`src/rtl/select_funnel_rr_if.sv`:
```
// select_funnel_rr_if
//   Bundles the producer-side enqueue ports and the consumer-side dequeue
//   ports of select_funnel_rr.
//   Signals:
//     in__ENA    [NCH]          per-channel enqueue strobe
//     in_v       [NCH*WIDTH]    per-channel enqueue data, channel i at [i*WIDTH +: WIDTH]
//     in__RDY    [NCH]          per-channel not-full
//     out__ENA   [1]            dequeue strobe
//     out_v      [WIDTH]        head word of the granted channel
//     out_rindex [IDXW]         granted channel index, zero-extended
//     out__RDY   [1]            a word is presented
//     occ        [NCH*CW]       per-channel occupancy
//     err        [1]            sticky protocol error
//   Modports: master = producers/consumer side, slave = funnel side.
interface select_funnel_rr_if #(
  parameter int NCH   = 4,
  parameter int DEPTH = 2,
  parameter int WIDTH = 32,
  parameter int IDXW  = 8
);
  localparam int CW = $clog2(DEPTH) + 1;

  logic [NCH-1:0]       in__ENA;
  logic [NCH*WIDTH-1:0] in_v;
  logic [NCH-1:0]       in__RDY;
  logic                 out__ENA;
  logic [WIDTH-1:0]     out_v;
  logic [IDXW-1:0]      out_rindex;
  logic                 out__RDY;
  logic [NCH*CW-1:0]    occ;
  logic                 err;

  modport master (
    output in__ENA, in_v, out__ENA,
    input  in__RDY, out_v, out_rindex, out__RDY, occ, err
  );

  modport slave (
    input  in__ENA, in_v, out__ENA,
    output in__RDY, out_v, out_rindex, out__RDY, occ, err
  );
endinterface

```
`src/rtl/select_funnel_rr.sv`:
```
// select_funnel_rr
//   N-channel buffered funnel. Each channel owns a DEPTH-entry FIFO; one
//   output port drains them, tagging each word with its source channel.
//   MODE 0 = work-conserving round-robin, MODE 1 = fixed priority (lowest
//   index wins). A presented-but-unconsumed word is locked until taken.
//   Ports:
//     CLK   clock, rising edge
//     nRST  asynchronous active-low reset
//     bus   select_funnel_rr_if.slave (enqueue/dequeue handshakes, occ, err)
module select_funnel_rr #(
  parameter int NCH   = 4,
  parameter int DEPTH = 2,
  parameter int WIDTH = 32,
  parameter int IDXW  = 8,
  parameter int MODE  = 0
) (
  input logic               CLK,
  input logic               nRST,
  select_funnel_rr_if.slave bus
);
  localparam int PW  = $clog2(DEPTH);
  localparam int CW  = PW + 1;
  localparam int CHW = $clog2(NCH);

  typedef enum logic {ARB, HOLD} state_t;

  state_t state, state_nxt;

  logic [WIDTH-1:0] mem    [NCH][DEPTH];
  logic [PW-1:0]    rd_ptr [NCH];
  logic [PW-1:0]    wr_ptr [NCH];
  logic [CW-1:0]    cnt    [NCH];

  logic [NCH-1:0]   nonempty;
  logic [NCH-1:0]   full;
  logic [NCH-1:0]   enq;
  logic [NCH-1:0]   deq_vec;
  logic             any_ne;

  logic [CHW-1:0]   rr;
  logic [CHW-1:0]   g;
  logic [CHW-1:0]   cand;
  logic [CHW-1:0]   sel;
  logic             present;
  logic             deq;
  logic             lock_en;
  logic             err_q;

  logic [WIDTH-1:0] head_v;
  logic [WIDTH-1:0] last_v;
  logic [CHW-1:0]   last_idx;

  // ---------------- per-channel status ----------------
  always_comb begin
    nonempty = '0;
    full     = '0;
    enq      = '0;
    deq_vec  = '0;
    for (int unsigned i = 0; i < NCH; i++) begin
      nonempty[i] = (cnt[i] != '0);
      full[i]     = (cnt[i] == CW'(DEPTH));
      enq[i]      = bus.in__ENA[i] & ~full[i];
      deq_vec[i]  = deq & (sel == CHW'(i));
    end
  end

  assign any_ne = |nonempty;

  // ---------------- FIFOs ----------------
  always_ff @(posedge CLK or negedge nRST) begin
    if (!nRST) begin
      for (int unsigned i = 0; i < NCH; i++) begin
        rd_ptr[i] <= '0;
        wr_ptr[i] <= '0;
        cnt[i]    <= '0;
      end
    end else begin
      for (int unsigned i = 0; i < NCH; i++) begin
        if (enq[i])     wr_ptr[i] <= wr_ptr[i] + PW'(1);
        if (deq_vec[i]) rd_ptr[i] <= rd_ptr[i] + PW'(1);
        cnt[i] <= cnt[i] + CW'(enq[i]) - CW'(deq_vec[i]);
      end
    end
  end

  // Storage carries no reset; an empty FIFO never exposes its contents.
  always_ff @(posedge CLK) begin
    for (int unsigned i = 0; i < NCH; i++) begin
      if (enq[i]) mem[i][wr_ptr[i]] <= bus.in_v[i*WIDTH +: WIDTH];
    end
  end

  // ---------------- candidate search ----------------
  // Cyclic scan from a base channel: rr in round-robin mode, 0 in priority
  // mode, so both policies share one first-nonempty search.
  always_comb begin
    logic          found;
    int unsigned   base;
    int unsigned   idx;
    cand  = '0;
    found = 1'b0;
    base  = (MODE == 0) ? 32'(rr) : 0;
    idx   = 0;
    for (int unsigned k = 0; k < NCH; k++) begin
      idx = (base + k) % NCH;
      if (!found && nonempty[idx[CHW-1:0]]) begin
        cand  = idx[CHW-1:0];
        found = 1'b1;
      end
    end
  end

  // ---------------- arbiter FSM ----------------
  always_ff @(posedge CLK or negedge nRST) begin
    if (!nRST) state <= ARB;
    else       state <= state_nxt;
  end

  always_comb begin
    state_nxt = state;
    unique case (state)
      ARB:  if (any_ne && !bus.out__ENA) state_nxt = HOLD;
      HOLD: if (bus.out__ENA)            state_nxt = ARB;
      default: state_nxt = ARB;
    endcase
  end

  always_comb begin
    sel     = (state == HOLD) ? g : cand;
    present = (state == HOLD) || any_ne;
    lock_en = (state == ARB) && any_ne && !bus.out__ENA;
    deq     = present && bus.out__ENA;
  end

  assign head_v = mem[sel][rd_ptr[sel]];

  // ---------------- grant / pointer / error registers ----------------
  always_ff @(posedge CLK or negedge nRST) begin
    if (!nRST) begin
      g        <= '0;
      rr       <= '0;
      last_v   <= '0;
      last_idx <= '0;
      err_q    <= 1'b0;
    end else begin
      if (lock_en) g <= cand;
      if (deq)     rr <= (sel == CHW'(NCH-1)) ? '0 : sel + CHW'(1);
      // Remember the presented word so the outputs hold once all drain.
      if (present) begin
        last_v   <= head_v;
        last_idx <= sel;
      end
      if ((bus.out__ENA && !present) || |(bus.in__ENA & full)) err_q <= 1'b1;
    end
  end

  // ---------------- outputs ----------------
  assign bus.in__RDY    = ~full;
  assign bus.out__RDY   = present;
  assign bus.out_v      = present ? head_v : last_v;
  assign bus.out_rindex = IDXW'(present ? sel : last_idx);
  assign bus.err        = err_q;

  always_comb begin
    bus.occ = '0;
    for (int unsigned i = 0; i < NCH; i++) bus.occ[i*CW +: CW] = cnt[i];
  end
endmodule
```
`src/flat_wrapper.sv`:
```
// flat-port wrapper written by rule: the top's interface ports become plain ports
module select_funnel_rr_flat 
#(
  parameter int NCH   = 4,
  parameter int DEPTH = 2,
  parameter int WIDTH = 32,
  parameter int IDXW  = 8,
  parameter int MODE  = 0
)
  (CLK, nRST, bus_in__ENA, bus_in_v, bus_out__ENA, bus_in__RDY, bus_out_v, bus_out_rindex, bus_out__RDY, bus_occ, bus_err);
  select_funnel_rr_if #(.NCH(NCH), .DEPTH(DEPTH), .WIDTH(WIDTH), .IDXW(IDXW)) bus_i ();
  input logic CLK;
  input logic nRST;
  input wire logic [$bits(bus_i.in__ENA)-1:0] bus_in__ENA;
  input wire logic [$bits(bus_i.in_v)-1:0] bus_in_v;
  input wire logic [$bits(bus_i.out__ENA)-1:0] bus_out__ENA;
  output wire logic [$bits(bus_i.in__RDY)-1:0] bus_in__RDY;
  output wire logic [$bits(bus_i.out_v)-1:0] bus_out_v;
  output wire logic [$bits(bus_i.out_rindex)-1:0] bus_out_rindex;
  output wire logic [$bits(bus_i.out__RDY)-1:0] bus_out__RDY;
  output wire logic [$bits(bus_i.occ)-1:0] bus_occ;
  output wire logic [$bits(bus_i.err)-1:0] bus_err;
  assign bus_i.in__ENA = bus_in__ENA;
  assign bus_i.in_v = bus_in_v;
  assign bus_i.out__ENA = bus_out__ENA;
  assign bus_in__RDY = bus_i.in__RDY;
  assign bus_out_v = bus_i.out_v;
  assign bus_out_rindex = bus_i.out_rindex;
  assign bus_out__RDY = bus_i.out__RDY;
  assign bus_occ = bus_i.occ;
  assign bus_err = bus_i.err;
  select_funnel_rr #(.NCH(NCH), .DEPTH(DEPTH), .WIDTH(WIDTH), .IDXW(IDXW), .MODE(MODE)) u_core (.CLK(CLK), .nRST(nRST), .bus(bus_i));
endmodule
```
`config.mk`:
```
export PLATFORM = ihp-sg13g2
export DESIGN_NAME = select_funnel_rr_flat
export DESIGN_NICKNAME = d
export VERILOG_FILES = /design/src/rtl/select_funnel_rr_if.sv /design/src/rtl/select_funnel_rr.sv /design/src/flat_wrapper.sv
export SDC_FILE = /design/constraint.sdc
export NUM_CORES = 1
export LEC_CHECK = 0
export ABC_AREA = 1
export BUFFER_PORTS_ARGS = -buffer_cell sg13g2_buf_2
export CAP_MARGIN = 20
export CORE_MARGIN = 20
export CORE_UTILIZATION = 52
export DETAILED_ROUTE_END_ITERATION = 10
export GPL_TIMING_DRIVEN = 0
export PLACE_DENSITY = 0.84
export SLEW_MARGIN = 15
export SYNTH_ARGS = -nofsm -noshare
export SYNTH_HDL_FRONTEND = slang
export SYNTH_SLANG_ARGS = --single-unit
```
`constraint.sdc`:
```
create_clock -name CLK -period 6.2 [get_ports CLK]
set_clock_uncertainty 0.2 [all_clocks]
set_input_delay 0.93 -clock CLK [delete_from_list [all_inputs] [get_ports CLK]]
set_output_delay 0.93 -clock CLK [all_outputs]
set_load 0.01 [all_outputs]
```
==> results by group, run 1 <==
Power and ir drop
  • LEAKAGE: 1350 nW
  • Seq pwr share: roughly 45%
  • Pwr dens: about 280 mW/mm²
  • Internal power: roughly 6.5 mW
  • Peak supply drop: 0.00733 V
  • Sw Share: about a third
  • Final Power: between 9 and 10 mW
  • Comb power frac: 38.0%
  • P_sw: approximately 3.3 mW
  • Clock Power Share: 16.6%

Routing
  • Number of routed nets with antenna violations: 0
  • DR vias: between 10000 and 15000
  • WL per Instance: 28.6 µm
  • Drt drc: 0
  • Via density per instance: 5.85
  • 1st-iter DRT viols: around 940
  • Drt first pass iters: 5
  • Routed wire length: 71200 µm

Min path
  • Hold Crit Class: reg -> reg

Timing
  • Worst-Margin Slew: 0.321 ns
  • Max-fanout violation count: 0
  • RSZ-0062 raised after global routing: no
  • Tcrit/Tclk final: 73.0%
  • Final setup fails: 0
  • Max Fclk: 221 MHz
  • Slew Limit Fails: 0
  • Fin. Hold Viols: 0
  • TNS Setup: 0 ns
  • Hold Slack: around 0.087 ns
  • Max-slew headroom: 87.2%
  • Crit path setup slack, layout: 1.68 ns
  • Fin crit period: 4.52 ns

Synthesis
  • Post-synthesis instance total: 1873
  • Sequential fraction of the synthesis area: between 50% and 60%
  • Yosys reg bits: 312
  • Mapped Area: 0.0279 mm²
  • Syn Area/Cell: 14.9 µm²
  • Netlist cell types: 28
  • Ys Warns: 1

Global routing
  • Largest net degree at the start of global routing: 9
  • GRT Residual Overflow: 0
  • Initial antenna violation count: 1
  • GR Util All Layers: 12.4%
  • Vias in the first global route: 14300
  • Global-route wire length before repair: 105000 µm

Place
  • GP Congestion: 0.515
  • Port bufs: 182
  • Placed insts: approximately 2400
  • Placed Area: between 0.03 and 0.04 mm²
  • HPWL after DPL: 57600 µm
  • Worst slack, placed: 2.05 ns

Layout
  • Final cell count without fillers: 2488
  • Most frequent cells in the layout: 666 x nand2_1, 312 x dfrbpq_1, 260 x o21ai_1
  • P&R area growth vs syn: 23.2%
  • Final Cell Area: 0.0344 mm²
  • Fraction of layout cells with a size suffix above 1: 12.9%
  • Post-Route Utilization: 65.5%
  • Multi-input gate area: 0.0106 mm²
  • Filler cells: 2630
  • Nets: 2624
  • Most common cell after layout, fill and taps aside: nand2_1
  • Register area: 0.0153 mm²
  • # diodes: 0

Floorplan
  • FP Rows: 60
  • Width of the die: 272 µm
  • Initial core utilization: between 50% and 60%
  • Die area: 0.0738 mm²
  • Number of well taps: 0
  • Core area: ~0.052 mm²
  • Io pins: around 190
  • Die Height: 272 µm

Setup path
  • Crit path DAT: 3.39 ns
  • Setup CP Type: reg -> out
  • Worst setup EP type: primary output
  • Data required time of the worst path: just over 5 ns
  • Crit Path Max Fanout: 8
  • Setup crit start kind: flop

CTS
  • Clk pin slew, worst setup/hold paths: around 0.030 ns
  • Clock latency on the worst-skew pair: 0.31 ns
  • Cts bufs inserted: 48
  • Maximum clock insertion buffer count: 3
  • CTS tree: done
  • Hold_buf cts: 0
  • Resized cells post-CTS: 0
  • Sink Count: 312
  • Post-CTS Setup Inserts: 0
  • Root buffer cell: buf_8
  • H-tree depth: 3

Outcome
  • Status: completed

Run
  • Max-Cap Viols: 0
## logic make-up (layout without fill, tap and decap cells)
logic type / count (synthesis) / after routing / share of synthesized area (%)
xor+xnor: 23 / 23 / 1.20
simple gates: 993 / 993 / 27.9
other cells: 2 / 262 / 0.0520
flops: 312 / 312 / 54.8
compound gates: 267 / 267 / 8.73
buf+inv: 276 / 631 / 7.38
## Yosys cell counts
| cell | count | area (µm²) |
|---|---|---|
| buf_8 | 15 | 354 |
| buf_16 | 1 | 45.4 |
| xor2_1 | 1 | 14.5 |
| buf_2 | 15 | 136 |
| nor2_2 | 9 | 98.0 |
| nand3_1 | 175 | 1590 |
| nor2b_1 | 3 | 27.2 |
| nor3_2 | 2 | 32.7 |
| nor4_1 | 2 | 21.8 |
| tielo | 1 | 7.26 |
| a21o_1 | 4 | 50.8 |
| nor2_1 | 77 | 559 |
| nand2b_1 | 5 | 45.4 |
| nor3_1 | 8 | 72.6 |
| nand2_2 | 44 | 479 |
| dfrbpq_1 | 312 | 15300 |
| nand2_1 | 666 | 4830 |
| nor2b_2 | 1 | 12.7 |
| inv_4 | 1 | 10.9 |
| buf_4 | 2 | 29.0 |
| a21oi_1 | 3 | 27.2 |
| tiehi | 1 | 7.26 |
| xnor2_1 | 22 | 319 |
| nand3b_1 | 1 | 12.7 |
| o21ai_1 | 260 | 2360 |
| inv_2 | 1 | 7.26 |
| inv_1 | 149 | 811 |
| buf_1 | 92 | 668 |
## registers in the layout, indices dropped and copies added, names as in the netlist
name and flops:
u_core.bus.err 1, u_core.wr_ptr 4, u_core.bus.occ 8, u_core.mem 256, u_core.g 2, u_core.last_idx 2, u_core.last_v 32, u_core.rr 2
u_core.state 1, u_core.rd_ptr 4
## area by class of cell
class / count / share of cell area [%]
Tie cell: 262 / 5.53
Buffer: 125 / 3.58
Multi-Input combinational cell: 1283 / 30.7
Sequential cell: 312 / 44.5
Clock buffer: 49 / 5.90
Inverter: 151 / 2.41
Timing Repair Buffer: 306 / 7.42
## per-layer routing
metal | share of wire, % | global-route usage [%] | wire [µm] | vias to the layer above
Metal3 | 42 | 18.7 | 29700 | 740
Metal1 | - | - | - | 7149
Metal2 | 50 | 31.2 | 35400 | 6654
Metal4 | 8.2 | 1.04 | 5840 | 21
Metal5 | 0.30 | 0.0563 | 217 | -
## power groups by stage
stage | Sequential [mW] | Clock, mW | Combinational (mW)
final | 4.43 | 1.62 | 3.71
after global routing | 4.48 | 1.68 | 4.08
after CTS | 4.42 | 1.62 | 3.69
after detailed placement | 4.43 | 0 | 3.65
after global placement | 4.40 | 0 | 3.32
after floorplan | 4.33 | 0 | 2.21
## critical path, cell delays in order, from the launching register on
cell and delay [ns]:
dfrbpq_1 0.21, buf_16 0.09, buf_1 0.20, inv_4 0.05, buf_1 0.16, nor3_1 0.14
nor2_1 0.07, nor2_1 0.06, nand2_1 0.06, nand2_1 0.04, nand2_1 0.07, nand2_2 0.04
nand3_1 0.10, nand2_2 0.10, buf_8 0.10, buf_1 0.24, buf_8 0.16, buf_1 0.23
buf_2 0.19, buf_1 0.20, nand3_1 0.12, nand2_1 0.09, nor2_1 0.05, nand2_1 0.04
nand3_1 0.11, nand2_1 0.07, buf_2 0.10
## path summary, 6_finish.rpt
kind | slack, ns | cells after the start | from | end
setup / recovery | 1.68 | 26 | u_core.rr[0] | bus_out_v[30]
hold / removal | 0.09 | 1 | u_core.rd_ptr[1] | u_core.rd_ptr[1]
setup reg to reg | 2.88 | 25 | u_core.rr[0] | u_core.last_v[30]
hold reg to reg | 0.09 | 1 | u_core.rd_ptr[1] | u_core.rd_ptr[1]
max in group asynchronous | 4.22 | 5 | nRST | u_core.state
min in group asynchronous | 0.85 | 2 | nRST | u_core.last_v[5]
(Power assumes the default switching activity.)
==> run 2: changes to the inputs <==
--- a/config.mk
+++ b/config.mk
@@ -5,14 +5,14 @@
 export SDC_FILE = /design/constraint.sdc
 export NUM_CORES = 1
 export LEC_CHECK = 0
-export ABC_AREA = 1
+export ABC_AREA = 0
 export BUFFER_PORTS_ARGS = -buffer_cell sg13g2_buf_2
 export CAP_MARGIN = 20
 export CORE_MARGIN = 20
 export CORE_UTILIZATION = 52
 export DETAILED_ROUTE_END_ITERATION = 10
 export GPL_TIMING_DRIVEN = 0
-export PLACE_DENSITY = 0.84
+export PLACE_DENSITY = 0.85
 export SLEW_MARGIN = 15
 export SYNTH_ARGS = -nofsm -noshare
 export SYNTH_HDL_FRONTEND = slang
==> constraint.sdc (replaced) <==
create_clock -name CLK -period 4.3 [get_ports CLK]
set_clock_uncertainty 0.2 [all_clocks]
set_input_delay 0.645 -clock CLK [delete_from_list [all_inputs] [get_ports CLK]]
set_output_delay 0.645 -clock CLK [all_outputs]
set_load 0.01 [all_outputs]
==> run 2 against run 1 <==
  * Sequential cell count did not move
  * Clock power rose by 44%
  * Wire length fell by 18%
  * Area after synthesis fell by 6.6%
  * Design area fell by 6.4%
  * Clock-buffer cell count did not move
  * Cell count fell by 32%
==> results by group, run 2 <==
Timing
  • Fin crit period: 3.60 ns
  • Max Fclk: 278 MHz
  • Tcrit/Tclk final: about 84%
  • Final setup fails: 0
  • Max-fanout violation count: 0
  • Fin. Hold Viols: 0
  • RSZ-0062 raised after global routing: no
  • Max-slew headroom: 75.7%
  • Worst-Margin Slew: between 0.6 and 0.7 ns
  • TNS Setup: 0 ns
  • Slew Limit Fails: 0
  • Hold Slack: 0.0892 ns

CTS
  • CTS tree: done
  • Cts bufs inserted: 48
  • Clk pin slew, worst setup/hold paths: 0.03 ns
  • Clock latency on the worst-skew pair: 0.31 ns
  • Root buffer cell: buf_8
  • Hold_buf cts: 0
  • Sink Count: 312
  • Post-CTS Setup Inserts: 0
  • Maximum clock insertion buffer count: 3
  • H-tree depth: 3
  • Resized cells post-CTS: 0

Routing
  • 1st-iter DRT viols: 456
  • DR vias: 9976
  • WL Metal2: 30800 µm
  • Number of routed nets with antenna violations: 0
  • Via density per instance: 5.89
  • Drt first pass iters: 4
  • WL per Instance: ~34 µm
  • Routed wire length: roughly 58000 µm
  • Drt drc: 0
  • Routed Metal3 length: 25700 µm
  • Routed length on Metal4: 1590 µm

Synthesis
  • Post-synthesis instance total: about 1100
  • Syn Area/Cell: approximately 23 µm²
  • Yosys reg bits: 312
  • Sequential fraction of the synthesis area: between 50% and 60%
  • Ys Warns: 1
  • Largest area contributor in the netlist: dfrbpq_1
  • Netlist cell types: 34
  • Top-count cell post-synth: mux2_1
  • Mapped Area: 0.0261 mm²
  • Top cells by area, synth: dfrbpq_1 59%, mux2_1 25%, o21ai_1 3.7%
  • Top cells by count, synth: 361 x mux2_1, 312 x dfrbpq_1, 105 x o21ai_1
  • Synth top area share: 58.6%
  • Synth Flop Type: dfrbpq_1

Setup path
  • Crit Path Max Fanout: 8
  • Setup crit start kind: flop
  • Setup CP Type: reg -> out
  • Crit path DAT: 2.76 ns
  • Worst setup EP type: primary output
  • Data required time of the worst path: approximately 3.5 ns

Outcome
  • Status: completed

Power and ir drop
  • Seq pwr share: 49.2%
  • Sw Share: about a quarter
  • Comb power frac: roughly a third
  • LEAKAGE: 1300 nW
  • P_sw: 3.37 mW
  • Final Power: around 13 mW
  • Clock Power Share: 17.7%
  • Peak supply drop: about 0.0083 V
  • Internal power: 9.78 mW
  • Pwr dens: between 400 and 500 mW/mm²

Layout
  • Max reg flops: between 200 and 300
  • Most frequent cells in the layout: 361 x mux2_1, 312 x dfrbpq_1, 256 x tiehi
  • Post-Route Utilization: 65.6%
  • # diodes: 0
  • Fraction of layout cells with a size suffix above 1: 15.3%
  • Final Cell Area: 0.0322 mm²
  • P&R area growth vs syn: 23.4%
  • Nets: roughly 1800
  • Most common cell after layout, fill and taps aside: mux2_1

Global routing
  • Largest net degree at the start of global routing: 9
  • GRT Residual Overflow: 0
  • Vias in the first global route: 10600
  • Global-route wire length before repair: 84200 µm
  • GR Util All Layers: 10.8%
  • Initial antenna violation count: 0

Place
  • Port bufs: 181
  • GP Congestion: about 0.51
  • Placed Area: 0.0301 mm²
  • HPWL after DPL: 46600 µm

Floorplan
  • Initial core utilization: between 50% and 60%
  • Core area: 0.0490 mm²
  • FP Rows: 58
  • Number of well taps: 0
  • Io pins: 189
  • Die area: 0.0697 mm²
  • Die Height: 264 µm
  • Width of the die: between 200 and 300 µm

Run
  • Max-Cap Viols: 0

Min path
  • Hold Crit Class: reg -> reg
-- run 2: per-layer routing --
layer	track usage, %	vias up	part of all wire, %
Metal5	0	-	0
Metal4	0.00624	0	2.7
Metal3	17.2	216	44
Metal2	26.9	4649	53
Metal1	-	5111	-
-- run 2: per-stage QoR --
step / setup slack (ns) / cells
floorplan: 2.00 / 1390
global placement: 1.65 / 1571
detailed placement: 1.09 / 1645
CTS: 0.708 / 1694
global route: 0.531 / 1694
finish: 0.697 / 1694
-- run 2: worst paths after layout --
path / startpoint / end / slack [ns] / cells after the start
max: u_core.bus.occ[0] / bus_out_v[24] / 0.70 / 14
min: u_core.last_v[12] / u_core.last_v[12] / 0.09 / 2
max reg2reg: u_core.bus.occ[0] / u_core.last_v[24] / 1.63 / 13
min reg2reg: u_core.last_v[12] / u_core.last_v[12] / 0.09 / 2
max in group asynchronous: nRST / u_core.last_idx[1] / 2.89 / 4
min in group asynchronous: nRST / u_core.last_v[7] / 0.61 / 2
-- run 2: critical path, stage by stage, from the launching register on --
cell and delay (ns):
dfrbpq_1 0.20, buf_4 0.12, or2_2 0.10, a21oi_1 0.09, o21ai_1 0.28, and2_1 0.17, buf_4 0.12, buf_8 0.09
buf_1 0.26, buf_8 0.15, buf_1 0.27, mux2_1 0.26, a22oi_1 0.11, o21ai_1 0.12, buf_2 0.11
-- run 2: cells by family after synthesis --
group                     after synthesis  share of synthesized area (%)
muxes                                 361                           25.1
DFF                                   312                           58.6
AOI/OAI and AO/OA                     185                           6.77
and+or+nand+nor                       154                           5.13
buffers and inverters                  97                           3.25
xor gates and xnor gates               19                           1.06
other                                   2                         0.0557
-- run 2: area by class of cell --
class                   instances  area, µm²
fillers                      2211      16900
flip-flops and latches        312      15300
multi-input cells             719       9930
repair buffers                255       2180
clock buffers                  49       2030
tie cells                     262       1900
plain buffers                  88        786
inverters                       9       61.7
-- run 2: power by group through the flow --
stage / combinational, mW / clock (mW) / sequential [mW]
after global placement: 4.06 / 0 / 6.43
after global routing: 4.69 / 2.43 / 6.57
after CTS: 4.35 / 2.33 / 6.47
after floorplan: 2.94 / 0 / 6.32
after detailed placement: 4.31 / 0 / 6.50
final: 4.35 / 2.33 / 6.47
==> run 3: changes to the inputs <==
--- a/config.mk
+++ b/config.mk
@@ -5,14 +5,14 @@
 export SDC_FILE = /design/constraint.sdc
 export NUM_CORES = 1
 export LEC_CHECK = 0
-export ABC_AREA = 0
+export ABC_AREA = 1
 export BUFFER_PORTS_ARGS = -buffer_cell sg13g2_buf_2
 export CAP_MARGIN = 20
 export CORE_MARGIN = 20
 export CORE_UTILIZATION = 52
 export DETAILED_ROUTE_END_ITERATION = 10
 export GPL_TIMING_DRIVEN = 0
-export PLACE_DENSITY = 0.85
+export PLACE_DENSITY = 0.84
 export SLEW_MARGIN = 15
 export SYNTH_ARGS = -nofsm -noshare
 export SYNTH_HDL_FRONTEND = slang
==> constraint.sdc (replaced) <==
create_clock -name CLK -period 3.61 [get_ports CLK]
set_clock_uncertainty 0.2 [all_clocks]
set_input_delay 0.5415 -clock CLK [delete_from_list [all_inputs] [get_ports CLK]]
set_output_delay 0.5415 -clock CLK [all_outputs]
set_load 0.01 [all_outputs]
==> run 3 against run 2 <==
  * Via count rose by 47%
  * Largest cell class unchanged
  * Sequential power rose by 18%
  * Core utilization rose by 0.35 points
  * Largest power group unchanged
  * Total power rose by 29%
  * Critical path depth rose by 12
  * Die area rose by 6.0%
  * Non-clock buffer count rose by 95
  * First-iteration DRC count rose by 130%
  * Clock-buffer cell count did not move
==> results by group, run 3 (synthesis gave the netlist of run 1 again) <==
Outcome
  • Status: completed

Floorplan
  • FP Rows: 60
  • Initial core utilization: between 50% and 60%
  • Width of the die: about 270 µm
  • Core area: 0.0525 mm²
  • Die Height: 272 µm
  • Number of well taps: 0
  • Io pins: 189
  • Die area: approximately 0.074 mm²

Setup path
  • Worst R2R Path Depth: 26
  • Data required time of the worst path: between 2 and 3 ns
  • R2R Setup Slk: 0.91 ns
  • Setup crit end: bus_out_v[30]
  • Crit path launch: u_core.rr[0]
  • Setup crit start kind: flop
  • Worst r2r src: u_core.rr[0]
  • Worst setup EP type: primary output
  • Setup CP Type: reg -> out
  • Crit path DAT: 2.69 ns
  • Crit Path Max Fanout: 8
  • Reg2reg end: u_core.last_v[30]

Power and ir drop
  • Pwr dens: 491 mW/mm²
  • LEAKAGE: 1340 nW
  • Final Power: 17.0 mW
  • Peak supply drop: 0.0157 V

Timing
  • Max Fclk: 291 MHz
  • Max-fanout violation count: 0
  • Hold Slack: 0.0844 ns
  • Fin. Hold Viols: 0
  • Crit path setup slack, layout: 0.174 ns
  • Final setup fails: 0
  • Tcrit/Tclk final: approximately 95%
  • Max-slew headroom: 87.7%
  • Worst-Margin Slew: 0.309 ns
  • Fin crit period: 3.44 ns
  • Slew Limit Fails: 0

Min path
  • Hold Crit Class: reg -> reg
  • Min-delay src: u_core.rd_ptr[1]

Routing
  • Number of routed nets with antenna violations: 0
  • Routed wire length: 71900 µm
  • WL per Instance: 28.8 µm
  • Drt first pass iters: 5
  • Via density per instance: 5.87
  • 1st-iter DRT viols: around 1000
  • DR vias: 14700
  • Drt drc: 0

Global routing
  • Global-route wire length before repair: 105000 µm
  • Initial antenna violation count: 1
  • GR Util All Layers: between 10% and 20%
  • Largest net degree at the start of global routing: 9
  • Vias in the first global route: 14300
  • GRT Residual Overflow: 0

Layout
  • Max reg flops: 256
  • Nets: 2631
  • Most common cell after layout, fill and taps aside: nand2_1
  • Most frequent cells in the layout: 661 x nand2_1, 311 x dfrbpq_1, 260 x o21ai_1
  • Filler cells: 2613
  • Fraction of layout cells with a size suffix above 1: 14.3%
  • P&R area growth vs syn: 24.0%
  • # diodes: 0

CTS
  • Maximum clock insertion buffer count: 3
  • Cts bufs inserted: 48
  • Clk pin slew, worst setup/hold paths: roughly 0.030 ns
  • Clock latency on the worst-skew pair: 0.31 ns
  • H-tree depth: 3
  • Root buffer cell: buf_8
  • CTS tree: done
  • Sink Count: 312

Run
  • Max-Cap Viols: 0

Place
  • GP Congestion: 0.515
  • Port bufs: 182
  • HPWL after DPL: about 58000 µm
  • Worst slack, placed: -0.148 ns
==> run 3: metal layers <==
metal	global-route usage [%]	wire, µm
Metal2	31.4	36000
Metal3	18.8	29900
Metal4	1.11	5800
Metal5	0.0563	175
==> run 3: how the worst min path moves through the flow <==
stage | to | slack [ns] | cells after the start
floorplan | u_core.rd_ptr[2] | 0.06 | 1
global placement | u_core.rd_ptr[1] | 0.08 | 1
detailed placement | u_core.rd_ptr[1] | 0.07 | 1
CTS | u_core.rd_ptr[1] | 0.09 | 1
global route | u_core.mem[3][60] | 0.1 | 2
finish | u_core.rd_ptr[1] | 0.08 | 1
==> run 3: repair_timing <==
item / in CTS / in global routing
hold buffers: 0 / 0
endpoints found under the setup margin: 32 / 32
endpoints found under the hold margin: 0 / 0
gates resized for setup: 18 / 27
setup buffers: 2 / 5
pin swaps: 1 / 8
==> run 3: critical path: stages, from the launching register on <==
cell,delay [ns]
dfrbpq_2,0.20
buf_16,0.07
buf_4,0.11
inv_4,0.03
buf_4,0.09
nand2_1,0.08
nand2_2,0.08
nand2_1,0.04
nand2_1,0.06
nand2_1,0.05
nand2_1,0.07
nand2_2,0.04
nand3_1,0.10
nand2_2,0.09
buf_8,0.09
buf_4,0.13
buf_8,0.10
buf_4,0.13
buf_4,0.13
buf_4,0.12
nand3_1,0.12
nand2_2,0.07
nor2_1,0.04
nand2_1,0.04
nand3_1,0.10
nand2_1,0.07
buf_2,0.09
==> run 3: report_power, final <==
part | internal, mW | switching, mW | total, mW
clock network | 1.79 | 0.995 | 2.78
registers | 7.03 | 0.580 | 7.61
logic | 2.45 | 4.14 | 6.59
total | 11.3 | 5.71 | 17.0
==> run 3: metrics by stage <==
stage | TNS, ns | area, µm² | util, % | cells
finish | 0 | 34600 | 65.9 | 2495
global placement | 0 | 31500 | 59.9 | 2315
CTS | 0 | 34500 | 65.7 | 2490
global route | -0.0184 | 34600 | 65.9 | 2495
detailed placement | -0.987 | 32400 | 61.7 | 2439
floorplan | 0 | 29800 | - | 2133
==> run 3: final cells by class <==
class | count | area, µm² | area share [%]
flip-flops and latches | 312 | 15300 | 44.2
multi-input cells | 1283 | 10600 | 30.6
repair buffers | 313 | 2720 | 7.85
clock buffers | 49 | 2030 | 5.86
tie cells | 262 | 1900 | 5.50
plain buffers | 125 | 1250 | 3.62
inverters | 151 | 829 | 2.40
